<file path="config.mk">
export PLATFORM = asap7
export DESIGN_NAME = fwd_hazard_ctrl
export DESIGN_NICKNAME = d
export VERILOG_FILES = /design/src/rtl/fwd_hazard_ctrl.sv
export SDC_FILE = /design/constraint.sdc
export NUM_CORES = 1
export LEC_CHECK = 0
export BUFFER_PORTS_ARGS = -buffer_cell BUFx4_ASAP7_75t_R
export CAP_MARGIN = 20
export CORE_UTILIZATION = 55
export CORNER = BC
export DETAILED_ROUTE_END_ITERATION = 10
export HOLD_SLACK_MARGIN = 3.0
export PLACE_DENSITY_LB_ADDON = 0.05
export SLEW_MARGIN = 10
export SYNTH_ARGS = -nofsm -noshare
export SYNTH_HDL_FRONTEND = slang
export SYNTH_SLANG_ARGS = --single-unit
</file>
<file path="constraint.sdc">
# times in ps, capacitances in fF
create_clock -name Clk -period 747 [get_ports Clk]
set_clock_uncertainty 15 [all_clocks]
set_input_delay 149.4 -clock Clk [delete_from_list [all_inputs] [get_ports Clk]]
set_output_delay 149.4 -clock Clk [all_outputs]
set_load 2 [all_outputs]
</file>
<file path="src/rtl/fwd_hazard_ctrl.sv">
// Forwarding-select and hazard/stall controller for a 5-stage MIPS pipeline.
// Selects are computed in ID and registered so they line up with the instruction entering EX.
module fwd_hazard_ctrl #(
    parameter int unsigned REG_W = 5,
    parameter int unsigned CNT_W = 16
) (
    input  logic             Clk,
    input  logic             Rst_n,
    input  logic [REG_W-1:0] ID_Rs,
    input  logic [REG_W-1:0] ID_Rt,
    input  logic             ID_UsesRs,
    input  logic             ID_UsesRt,
    input  logic             ID_IsBranch,
    input  logic [REG_W-1:0] EX_Rd,
    input  logic             EX_RegWrite,
    input  logic             EX_MemRead,
    input  logic [REG_W-1:0] MEM_Rd,
    input  logic             MEM_RegWrite,
    input  logic             MEM_MemRead,
    input  logic             Flush,
    output logic [1:0]       FwdA_Sel,
    output logic [1:0]       FwdB_Sel,
    output logic             PC_Write,
    output logic             IFID_Write,
    output logic             Bubble,
    output logic [CNT_W-1:0] StallCount
);

    logic [1:0]       r_fwd_a;
    logic [1:0]       r_fwd_b;
    logic [1:0]       r_stall_cnt;
    logic [CNT_W-1:0] r_stall_count;

    logic w_ex_a, w_ex_b, w_mem_a, w_mem_b;
    logic w_ex_any, w_mem_any;
    logic w_lu, w_br1, w_br2, w_brm;
    logic w_stall, w_bubble;
    logic [1:0] w_sel_a, w_sel_b;

    // $0 is hard-wired zero, so it never counts as a producer.
    assign w_ex_a  = EX_RegWrite  & (EX_Rd  != '0) & (EX_Rd  == ID_Rs) & ID_UsesRs;
    assign w_ex_b  = EX_RegWrite  & (EX_Rd  != '0) & (EX_Rd  == ID_Rt) & ID_UsesRt;
    assign w_mem_a = MEM_RegWrite & (MEM_Rd != '0) & (MEM_Rd == ID_Rs) & ID_UsesRs;
    assign w_mem_b = MEM_RegWrite & (MEM_Rd != '0) & (MEM_Rd == ID_Rt) & ID_UsesRt;

    assign w_ex_any  = w_ex_a | w_ex_b;
    assign w_mem_any = w_mem_a | w_mem_b;

    assign w_lu  = EX_MemRead & w_ex_any;
    assign w_br1 = ID_IsBranch & w_ex_any & ~EX_MemRead;
    assign w_br2 = ID_IsBranch & EX_MemRead & w_ex_any;
    assign w_brm = ID_IsBranch & MEM_MemRead & w_mem_any;

    assign w_sel_a = w_ex_a ? 2'b01 : (w_mem_a ? 2'b10 : 2'b00);
    assign w_sel_b = w_ex_b ? 2'b01 : (w_mem_b ? 2'b10 : 2'b00);

    // Gated by reset so the handshake outputs read as idle while reset is held.
    assign w_stall  = Rst_n & ((r_stall_cnt != '0) | w_lu | w_br1 | w_br2 | w_brm);
    assign w_bubble = w_stall | (Rst_n & Flush);

    assign PC_Write   = ~w_stall | Flush;
    assign IFID_Write = ~w_stall | Flush;
    assign Bubble     = w_bubble;
    assign FwdA_Sel   = r_fwd_a;
    assign FwdB_Sel   = r_fwd_b;
    assign StallCount = r_stall_count;

    always_ff @(posedge Clk or negedge Rst_n) begin
        if (!Rst_n) begin
            r_fwd_a       <= '0;
            r_fwd_b       <= '0;
            r_stall_cnt   <= '0;
            r_stall_count <= '0;
        end else begin
            if (w_bubble) begin
                r_fwd_a <= '0;
                r_fwd_b <= '0;
            end else begin
                r_fwd_a <= w_sel_a;
                r_fwd_b <= w_sel_b;
            end

            if (Flush)
                r_stall_cnt <= '0;
            else if (r_stall_cnt != '0)
                r_stall_cnt <= r_stall_cnt - 2'd1;
            else if (w_br2)
                r_stall_cnt <= 2'd1;
            else
                r_stall_cnt <= '0;

            if (w_stall && !Flush && (r_stall_count != '1))
                r_stall_count <= r_stall_count + 1'b1;
        end
    end

endmodule

</file>
==> out/metrics.cfg, run 1 <==
[worst_setup_path]
crit_buf_inv = 3
slowest_delay_ps = 26
crit_required_ps = 583
r2r_cells = 7
cp_slowest_cell = OA211x2
r2r-start = StallCount[0]$_DFFE_PN0P_
endpoint_kind = primary output
cp_max_fo = 3
path_delay_family = compound AO/OA/AOI/OAI gates
crit_chain = BUFx4 > XNOR2x2 > OA211x2 > AND4x1 > OA211x2 > OR2x2 > OAI21x1 > INVx1 > BUFx4
reg2reg_to = StallCount[10]$_DFFE_PN0P_
startpoint_type = input port
reg2reg_slack_ps = 471
arrival_ps = 327
worst-setup-path-type = in -> out

[sta]
fin_crit_sh = 0.658
hold_viol = 0
fin_setup_tns_ps = 0
slew_viol_final = 0
fin_ws_ps = 256
slew_headroom = 0.854
finalSetupViolCount = 0
fmax_mhz = 2040
rsz0062_at_grt = no
fin_crit_ps = 491
tightest_slew_ps = 46.7

[die]
initial_core_util = 0.580
fp.dieW_um = 8.24
rows = 22
die-area_um2 = 67.9
ioPinCount = 53
die_y_um = 8.24
core_area_um2 = 36.9

[layout]
final.fill_count = 188
insertedDiodeCount = 0
drive_gt1_frac = 0.458
multi_input_area_um2 = 11.4
regArea_um2 = 8.34
areaGrowthSynthToFinish_pct = 35.4
final_nets = 256

[clock_tree]
ctsRootBufferMaster = BUFx2
cts_buffer_depth = 2
h-tree-depth = 1
cts_buffers = 3
clock_latency_ps = 36
cts_setup_buffers = 0
postCtsHoldBufs = 0
cts.sinks = 22
clk_pin_slew_worst_paths_ps = 29
cts_tree = built
cts_resized = 0

[power_and_ir_drop]
power_density_nw_per_um2 = 3110
peakVddDrop_uv = 1040
p_total_uw = 90.1
power_leakage_uw = 0.0182

[synth]
postSynthAreaPerCell_um2 = 0.143
synth.area.top_cells = DFFASRHQNx1 39%, XNOR2x2 15%, INVx1 5.7%, XNOR2x1 4.1%, NOR2x1 3.3%
yosysTopAreaCell = DFFASRHQNx1
ys.flop_type = DFFASRHQNx1
netlist_instances = 150
async_flop_share = 1.00
synth_area_um2 = 21.4
synthDistinctLibCells = 31
yosysTopAreaCellShare = 0.390
synthTopCellsByCount = 28 x INVx1, 22 x DFFASRHQNx1, 20 x XNOR2x2, 8 x NOR2x1
yosysSeqAreaShare = 0.390
yosys_warnings = 1
synth_most_common_cell = INVx1
synth.ff_latch_count = 22

[route]
wl_per_cell_um = 1.58
vias = 1618
drt_first_pass_iters = 4
ant_nets = 0
drt-initial-drc-count = 41
drc = 0
m3_length_um = 209
wl_um = 426
wl_m2_um = 140
viasPerCell = 6.01
wl_m4_um = 47

[global_route]
grt_pass1_vias = 1638
grt_overflow = 0
grt_max_degree = 25
gr-usage-all-layers = 0.0826
grt_pass1_wl_um = 722

[place]
port-buffer-count = 52
dp_slack_ps = 256
globalplace.congestion = 0.502
place_hpwl_um = 370

[worst_hold_path]
hold_end = StallCount[11]$_DFFE_PN0P_
hold_class = reg -> reg
hold_start = StallCount[11]$_DFFE_PN0P_
worstHoldPathCells = 1

[status]
status = finished clean

[job]
maxCapViolCount = 0

metal layers:
| layer | up-vias | track usage | part of all wire |
|---|---|---|---|
| M7 | - | 0 | 0 |
| M4 | 27 | 0.0350 | 0.11 |
| M6 | 0 | 0 | 0 |
| M1 | 621 | - | - |
| M5 | 0 | 0.0380 | 0.066 |
| M2 | 865 | 0.166 | 0.33 |
| M3 | 105 | 0.166 | 0.49 |
flip-flops by register name (all words and copies together) (netlist names):
name / flops
StallCount: 16
FwdA_Sel: 2
FwdB_Sel: 2
r_stall_cnt: 2
kinds of logic after synthesis:
group,Yosys count,share of synthesized area
other,1,0.00204
buffers and inverters,33,0.0756
AND/OR/NAND/NOR,47,0.222
flip-flops,22,0.390
XOR/XNOR,25,0.191
AO/OA/AOI/OAI,22,0.120
worst reg2reg max path, stage delays in order, from the launching register on:
cell and delay, ps:
DFFASRHQNx1 54, OR4x1 33, OR5x1 39, OR3x1 30, OA21x2 20, OA21x2 27
AND3x1 26, XNOR2x2 22
where the power goes:
group	switching (uW)	internal, uW	leakage, uW	total (uW)
sequential	2.37	34.5	0.00250	36.9
clock	14.0	6.26	0.000179	20.3
combinational	14.7	18.2	0.0155	32.9
how the worst max path moves through the flow:
stage,cells past startpoint,slack [ps],endpoint,start
4_1_cts,9,256,Bubble,MEM_Rd[0]
6_report,9,256,Bubble,MEM_Rd[0]
2_1_floorplan,7,300,Bubble,ID_Rt[0]
3_3_place_gp,9,259,Bubble,MEM_Rd[0]
3_5_place_dp,9,256,Bubble,MEM_Rd[0]
5_1_grt,9,252,Bubble,MEM_Rd[0]
area by class of cell:
type,count,area share
sequential,22,0.288
multi-input combinational,94,0.393
tap,44,0.0443
tie,22,0.0332
timing repair buffer,52,0.183
inverter,31,0.0483
clock inverter,1,0.00252
clock buffer,3,0.00755
stage by stage:
stage / instance area [um2] / hold slack [ps] / utilization / cells
after floorplan: 22.3 / 25.1 / - / 171
after global placement: 28.7 / 26.9 / 0.778 / 265
after detailed placement: 28.7 / 26.9 / 0.778 / 265
after CTS: 29.0 / 27.2 / 0.786 / 269
after global routing: 29.0 / 28.7 / 0.786 / 269
final: 29.0 / 27.3 / 0.786 / 269
layout by cell type, fill, tap and decap left out, types with 3 or more instances in the layout:
cell type,count
BUFx4,52
NAND2x1,3
AO21x1,3
INVx2,3
AND3x1,6
AOI21x1,4
TIEHIx1,22
XNOR2x1,5
OR4x1,3
DFFASRHQNx1,22
AND4x1,6
INVx1,28
AND4x2,4
NOR2x1,8
OA211x2,5
BUFx2,3
AND3x2,3
OR5x1,3
XNOR2x2,20
OA21x2,4
AND2x2,3
(Power assumes the default switching activity.)
==> run 2: changes to the inputs <==
--- a/config.mk
+++ b/config.mk
@@ -5,6 +5,7 @@
 export SDC_FILE = /design/constraint.sdc
 export NUM_CORES = 1
 export LEC_CHECK = 0
+export ABC_AREA = 1
 export BUFFER_PORTS_ARGS = -buffer_cell BUFx4_ASAP7_75t_R
 export CAP_MARGIN = 20
 export CORE_UTILIZATION = 55
==> constraint.sdc (replaced) <==
# times in ps, capacitances in fF
create_clock -name Clk -period 460 [get_ports Clk]
set_clock_uncertainty 15 [all_clocks]
set_input_delay 92 -clock Clk [delete_from_list [all_inputs] [get_ports Clk]]
set_output_delay 92 -clock Clk [all_outputs]
set_load 2 [all_outputs]
==> run 2 against run 1 <==
Flip-flop and latch count unchanged; largest power group is now combinational logic; die area rose by 20%; utilization fell by 4.4 points; register-to-register slack worse by 290 ps; combinational power increased to 5.7 times the previous value; critical endpoint unchanged; sequential power rose to 2.6 times the previous value; critical path type unchanged; global-route usage is 0.88 points lower; hold slack got worse by 4.1 ps.
==> out/metrics.cfg, run 2 <==
[clock_tree]
h-tree-depth = 1  ; unchanged
cts_tree = built
ctsRootBufferMaster = BUFx2
cts_resized = 0  ; unchanged
cts_setup_buffers = 0  ; unchanged
clock_latency_ps = 34  ; about the same
clk_pin_slew_worst_paths_ps = 27  ; -2 ps
postCtsHoldBufs = 0  ; unchanged
cts_buffer_depth = 2  ; unchanged
cts_buffers = 3  ; unchanged
cts.sinks = 22  ; unchanged

[die]
ioPinCount = 53  ; unchanged
die_y_um = 9.04  ; +9.7%
core_area_um2 = 47.0  ; +27%
fp.dieW_um = 9.04  ; +9.7%
die-area_um2 = 81.7  ; +20%
initial_core_util = 0.580  ; -0.000691
rows = 25  ; +14%

[global_route]
gr-usage-all-layers = 0.0738  ; -0.00880
grt_pass1_vias = 1780  ; +8.7%
grt_overflow = 0  ; unchanged
grt_max_degree = 24  ; -4.0%
grt_pass1_wl_um = 755  ; +4.6%

[route]
maxUsedRoutingLayer = M5
wl_m4_um = 55  ; +17%
vias = 1736  ; +7.3%
wl_um = 442  ; +3.8%
viasPerCell = 5.55  ; -7.8%
wl_m2_um = 157  ; +12%
m3_length_um = 203  ; -2.9%
drc = 0  ; unchanged
ant_nets = 0  ; unchanged
drt_first_pass_iters = 2  ; -2
wl_per_cell_um = 1.41  ; -11%
drt-initial-drc-count = 9  ; -78%

[sta]
fin_crit_sh = 0.773
fin_setup_tns_ps = 0  ; unchanged
fin_crit_ps = 355
slew_headroom = 0.739  ; -0.116
rsz0062_at_grt = no
slew_viol_final = 0  ; unchanged
finalSetupViolCount = 0  ; unchanged
hold_viol = 0  ; unchanged
fin_hold_ws_ps = 23.2  ; -4.11 ps
tightest_slew_ps = 83.7  ; +37.0 ps
fmax_mhz = 2810

[layout]
drive_gt1_frac = 0.373  ; -0.0852
final_nets = 294  ; +15%
final_cell_mix = 52 x BUFx4, 30 x INVx1, 22 x DFFASRHQNx1, 22 x TIEHIx1, 20 x NOR2x1
layout_commonest_cell = BUFx4
fin_area_um2 = 34.9  ; +20%
largest_register_ffs = 16  ; unchanged
areaGrowthSynthToFinish_pct = 27.9
insertedDiodeCount = 0  ; unchanged

[synth]
synthTopCellsByCount = 30 x INVx1, 22 x DFFASRHQNx1, 20 x NOR2x1, 14 x NAND2x1
netlist_instances = 191  ; +27%
postSynthAreaPerCell_um2 = 0.143  ; about the same
ys.flop_type = DFFASRHQNx1
yosysSeqAreaShare = 0.306  ; -0.0836
synthDistinctLibCells = 29  ; -6.5%
yosys_warnings = 1  ; unchanged
yosysTopAreaCell = DFFASRHQNx1
synth_most_common_cell = INVx1
yosysTopAreaCellShare = 0.306  ; -0.0836
synth_area_um2 = 27.3  ; +27%
synth.ff_latch_count = 22  ; unchanged
async_flop_share = 1.00  ; unchanged
synth.area.top_cells = DFFASRHQNx1 31%, NAND3x1 7.7%, XOR2x2 7.7%, NOR2x1 6.4%, XOR2x1 6.4%

[worst_setup_path]
endpoint_kind = primary output
arrival_ps = 248  ; -78 ps
r2r_cells = 9  ; +2
r2r-start = StallCount[1]$_DFFE_PN0P_
cp_max_fo = 5  ; +2
reg2reg_to = StallCount[6]$_DFFE_PN0P_
reg2reg_slack_ps = 179  ; -292 ps
crit_required_ps = 353  ; -230 ps
crit_chain = BUFx4 > XOR2x1 > NOR2x1 > NAND3x1 > AOI21x1 > AOI21x1 > AND3x1 > NOR2x1 > BUFx4
startpoint_type = input port
worst-setup-path-type = in -> out
cp_slowest_cell = BUFx4
slowest_delay_ps = 27  ; about the same

[status]
status = finished clean

[power_and_ir_drop]
power_leakage_uw = 0.0220  ; +21%
power_density_nw_per_um2 = 9370  ; +200%
peakVddDrop_uv = 2900  ; +180%

[worst_hold_path]
hold_start = StallCount[6]$_DFFE_PN0P_
hold_end = StallCount[6]$_DFFE_PN0P_
worstHoldPathCells = 1  ; unchanged
hold_class = reg -> reg

[place]
place_hpwl_um = 376  ; +1.5%
placed_area_um2 = 34.5  ; +20%
globalplace.congestion = 0.517  ; +2.9%
port-buffer-count = 52  ; unchanged

[job]
maxCapViolCount = 0  ; unchanged

==> run 2: cell types whose count changed after synthesis, moves of 4 or more <==
cell,previous run,this run
XOR2x2,0,13
NOR2x1,8,20
NAND2x1,3,14
NAND3x1,2,13
OAI21x1,2,13
XNOR2x2,20,10
XOR2x1,0,10
AOI21x1,4,10
AND4x1,6,1
XNOR2x1,5,0
AND4x2,4,0
OA211x2,5,1
OA21x2,4,0
==> run 2: final cells by class <==
class / instances / area, um2
multi-input cells: 129 / 16.8
fillers: 272 / 12.2
flip-flops and latches: 22 / 8.34
repair buffers: 53 / 5.39
inverters: 33 / 1.50
well taps: 50 / 1.46
tie cells: 22 / 0.962
clock buffers: 4 / 0.394
==> run 2: through the flow <==
step | power, uW | setup WS (ps) | instances | utilization
2_1_floorplan | 245 | 123 | 212 | -
5_1_grt | 338 | 98.2 | 313 | 0.741
4_1_cts | 329 | 104 | 313 | 0.741
3_3_place_gp | 288 | 106 | 309 | 0.733
3_5_place_dp | 289 | 104 | 309 | 0.733
6_report | 327 | 105 | 313 | 0.741
==> run 2: per-layer routing <==
| metal | GRT usage | vias to the layer above |
|---|---|---|
| M1 | - | 693 |
| M2 | 0.157 | 917 |
| M3 | 0.142 | 98 |
| M4 | 0.0344 | 28 |
| M5 | 0.0294 | 0 |
| M6 | 0 | 0 |
| M7 | 0 | - |
==> run 2: logic make-up after synthesis <==
logic type      share of synthesized area
flops                               0.306
buf+inv                            0.0754
simple gates                        0.311
other cells                       0.00161
compound gates                      0.106
xor+xnor                            0.200
==> run 2: worst max-delay path, delay by kind of cell <==
kind	cells	cell delay [ps]
buffers and inverters	2	46
AND/OR/NAND/NOR	4	66
XOR/XNOR	1	17
AO/OA/AOI/OAI	2	26
==> run 2: worst max-delay path by stage <==
stage,cells past startpoint,end,from
floorplan,7,PC_Write,MEM_Rd[2]
global placement,9,Bubble,EX_Rd[4]
detailed placement,9,Bubble,EX_Rd[4]
CTS,9,Bubble,EX_Rd[4]
global route,9,Bubble,EX_Rd[4]
finish,9,Bubble,EX_Rd[4]
==> run 2: power breakdown <==
part / switching (uW) / internal, uW
sequential: 21.2 / 76.4
combinational: 88.5 / 100
clock: 21.7 / 18.7
total: 131 / 195
==> run 3: changes to the inputs <==
--- a/config.mk
+++ b/config.mk
@@ -5,10 +5,10 @@
 export SDC_FILE = /design/constraint.sdc
 export NUM_CORES = 1
 export LEC_CHECK = 0
-export ABC_AREA = 1
+export ABC_AREA = 0
 export BUFFER_PORTS_ARGS = -buffer_cell BUFx4_ASAP7_75t_R
 export CAP_MARGIN = 20
-export CORE_UTILIZATION = 55
+export CORE_UTILIZATION = 47
 export CORNER = BC
 export DETAILED_ROUTE_END_ITERATION = 10
 export HOLD_SLACK_MARGIN = 3.0
==> constraint.sdc (replaced) <==
# times in ps, capacitances in fF
create_clock -name Clk -period 285 [get_ports Clk]
set_clock_uncertainty 15 [all_clocks]
set_input_delay 57 -clock Clk [delete_from_list [all_inputs] [get_ports Clk]]
set_output_delay 57 -clock Clk [all_outputs]
set_load 2 [all_outputs]
==> run 3 against run 2 <==
Non-clock buffer count grew 18; worst setup slack lost 100 ps; global-route usage shrank 0.053 points; cell count shrank 7.0%; sequential power shrank 2.9%; die area shrank 6.3%; total power shrank 26%; combinational power shrank 47%; design area shrank 12%; utilization shrank 3.2 points; flip-flop and latch count is the same; critical endpoint unchanged; largest power group unchanged; highest routed layer unchanged.
==> out/metrics.cfg, run 3 (synthesized netlist as in run 1, its figures left out) <==
[sta]
slew_headroom = 0.837  ; +0.0983
fin_crit_sh = 0.986
fin_ws_ps = 3.98  ; -101 ps
fin_crit_ps = 281
rsz0062_at_grt = no
finalSetupViolCount = 0  ; unchanged
hold_viol = 0  ; unchanged
fin_hold_ws_ps = 24.9  ; +1.67 ps
slew_viol_final = 0  ; unchanged
tightest_slew_ps = 52.2  ; -31.5 ps
fmax_mhz = 3560

[worst_setup_path]
cp_max_fo = 2  ; -3
cp_slowest_cell = OA211x2
startpoint_type = input port
slowest_delay_ps = 26  ; about the same
arrival_ps = 209  ; -39 ps
crit_chain = BUFx4f > XNOR2x2 > OA211x2 > AND4x1 > OA211x2 > OR2x2 > OAI21x1 > INVx1 > BUFx4f
crit_required_ps = 213  ; -140 ps
worst-setup-path-type = in -> out
endpoint_kind = primary output
crit_buf_inv = 3  ; +1
path_delay_family = compound AO/OA/AOI/OAI gates

[place]
globalplace.congestion = 0.540  ; +4.6%
port-buffer-count = 52  ; unchanged
dpl.cell_count = 281  ; -9.1%
dp_slack_ps = -8.30  ; -113 ps
place_hpwl_um = 388  ; +3.4%

[clock_tree]
cts_buffer_depth = 2  ; unchanged
cts_tree = built
clock_latency_ps = 34  ; about the same
postCtsHoldBufs = 0  ; unchanged
h-tree-depth = 1  ; unchanged
clk_pin_slew_worst_paths_ps = 25  ; -2 ps
cts_buffers = 3  ; unchanged
ctsRootBufferMaster = BUFx2
cts.sinks = 22  ; unchanged

[layout]
final_util = 0.710  ; -0.0317
largest_register_ffs = 16  ; unchanged
multi_input_area_um2 = 11.4  ; -32%
areaGrowthSynthToFinish_pct = 43.9
layout_commonest_cell = BUFx4
insertedDiodeCount = 0  ; unchanged
final.fill_count = 218  ; -20%
drive_gt1_frac = 0.502  ; +0.129
final_cell_mix = 48 x BUFx4, 27 x INVx1, 22 x DFFASRHQNx1, 22 x TIEHIx1, 20 x XNOR2x2
regArea_um2 = 8.34  ; unchanged
layout.cells.non_filler = 291  ; -7.0%
final_nets = 275  ; -6.5%

[global_route]
grt_pass1_wl_um = 741  ; -1.9%
grt_overflow = 0  ; unchanged
gr-usage-all-layers = 0.0732  ; -0.000535
grt_pass1_vias = 1752  ; -1.6%
grt_max_degree = 24  ; unchanged

[route]
drc = 0  ; unchanged
wl_per_cell_um = 1.51  ; +7.1%
drt-initial-drc-count = 9  ; unchanged
wl_um = 440  ; -0.45%
vias = 1701  ; -2.0%
viasPerCell = 5.85  ; +5.4%
drt_first_pass_iters = 3  ; +1
wl_m4_um = 44  ; -20%
m3_length_um = 221  ; +8.9%
wl_m2_um = 142  ; -9.6%
ant_nets = 0  ; unchanged

[die]
core_area_um2 = 43.4  ; -7.7%
rows = 24  ; -4.0%
fp.dieW_um = 8.75  ; -3.2%
initial_core_util = 0.493  ; -0.0863
die_y_um = 8.75  ; -3.2%
die-area_um2 = 76.5  ; -6.3%
ioPinCount = 53  ; unchanged

[status]
status = finished clean

[power_and_ir_drop]
power_leakage_uw = 0.0198  ; -10%
peakVddDrop_uv = 2010  ; -31%
power_density_nw_per_um2 = 7820  ; -17%

[job]
maxCapViolCount = 0  ; unchanged

[worst_hold_path]
hold_class = in -> reg

-- run 3: changes by cell type in the layout (fill, tap and decap cells not counted), sizes merged, moves of 6 or more --
cell and change:
AND4 +9, AOI21 -6, BUF +17, NAND2 -12, NAND3 -14, NOR2 -13
OAI21 -11, XNOR2 +15, XOR2 -23
-- run 3: where the power goes --
part	switching [uW]	internal, uW
Combinational	43.4	56.3
Clock	31.7	14.5
Sequential	4.38	90.5
Total	79.5	161
-- run 3: final timing paths --
| check | from | depth (start not counted) | slack (ps) | end |
|---|---|---|---|---|
| worst max register to register | StallCount[3]$_DFFE_PN0P_ | 7 | 10 | StallCount[10]$_DFFE_PN0P_ |
| worst min register to register | StallCount[11]$_DFFE_PN0P_ | 1 | 28 | StallCount[11]$_DFFE_PN0P_ |
| min in group asynchronous | Rst_n | 2 | 25 | StallCount[12]$_DFFE_PN0P_ |
| worst min-delay path | Flush | 3 | 25 | r_stall_cnt[1]$_DFF_PN0_ |
| worst max-delay path | ID_Rt[0] | 9 | 4 | Bubble |
| max in group asynchronous | Rst_n | 2 | 215 | FwdA_Sel[1]$_DFF_PN0_ |
-- run 3: layout make-up --
| class | count | share of cell area |
|---|---|---|
| well taps | 48 | 0.0455 |
| flip-flops and latches | 22 | 0.271 |
| tie cells | 22 | 0.0312 |
| clock buffers | 3 | 0.00710 |
| repair buffers | 71 | 0.229 |
| inverters | 31 | 0.0459 |
| multi-input cells | 94 | 0.370 |
-- run 3: worst reg2reg max path, stage by stage, from the launching register on --
cell and delay (ps):
DFFASRHQNx1 52, OR4x1 34, OR5x1 39, OR3x1 30
OA21x2 20, OA21x2 25, AND3x1 26, XNOR2x2 22
-- run 3: routing by layer --
layer  up-vias  global-route usage  share of wire
M7           -                   0              0
M6           0                   0              0
M2         901               0.148           0.32
M1         661                   -              -
M4          32              0.0268           0.10
M3         107               0.152           0.50
M5           0              0.0297          0.070
-- run 3: metrics by stage --
stage / setup TNS [ps] / power (uW) / cell area, um2
after detailed placement: -34.9 / 194 / 29.9
after floorplan: 0 / 149 / 22.3
after global routing: 0 / 250 / 30.8
after global placement: -21.5 / 192 / 29.9
final: 0 / 241 / 30.8
after CTS: -5.93 / 242 / 30.7
-- run 3: timing repair --
action                     in CTS  in global routing
gates resized for setup         1                  5
setup endpoints to repair       3                  5
pin swaps                       7                  8
setup buffers                   7                  1
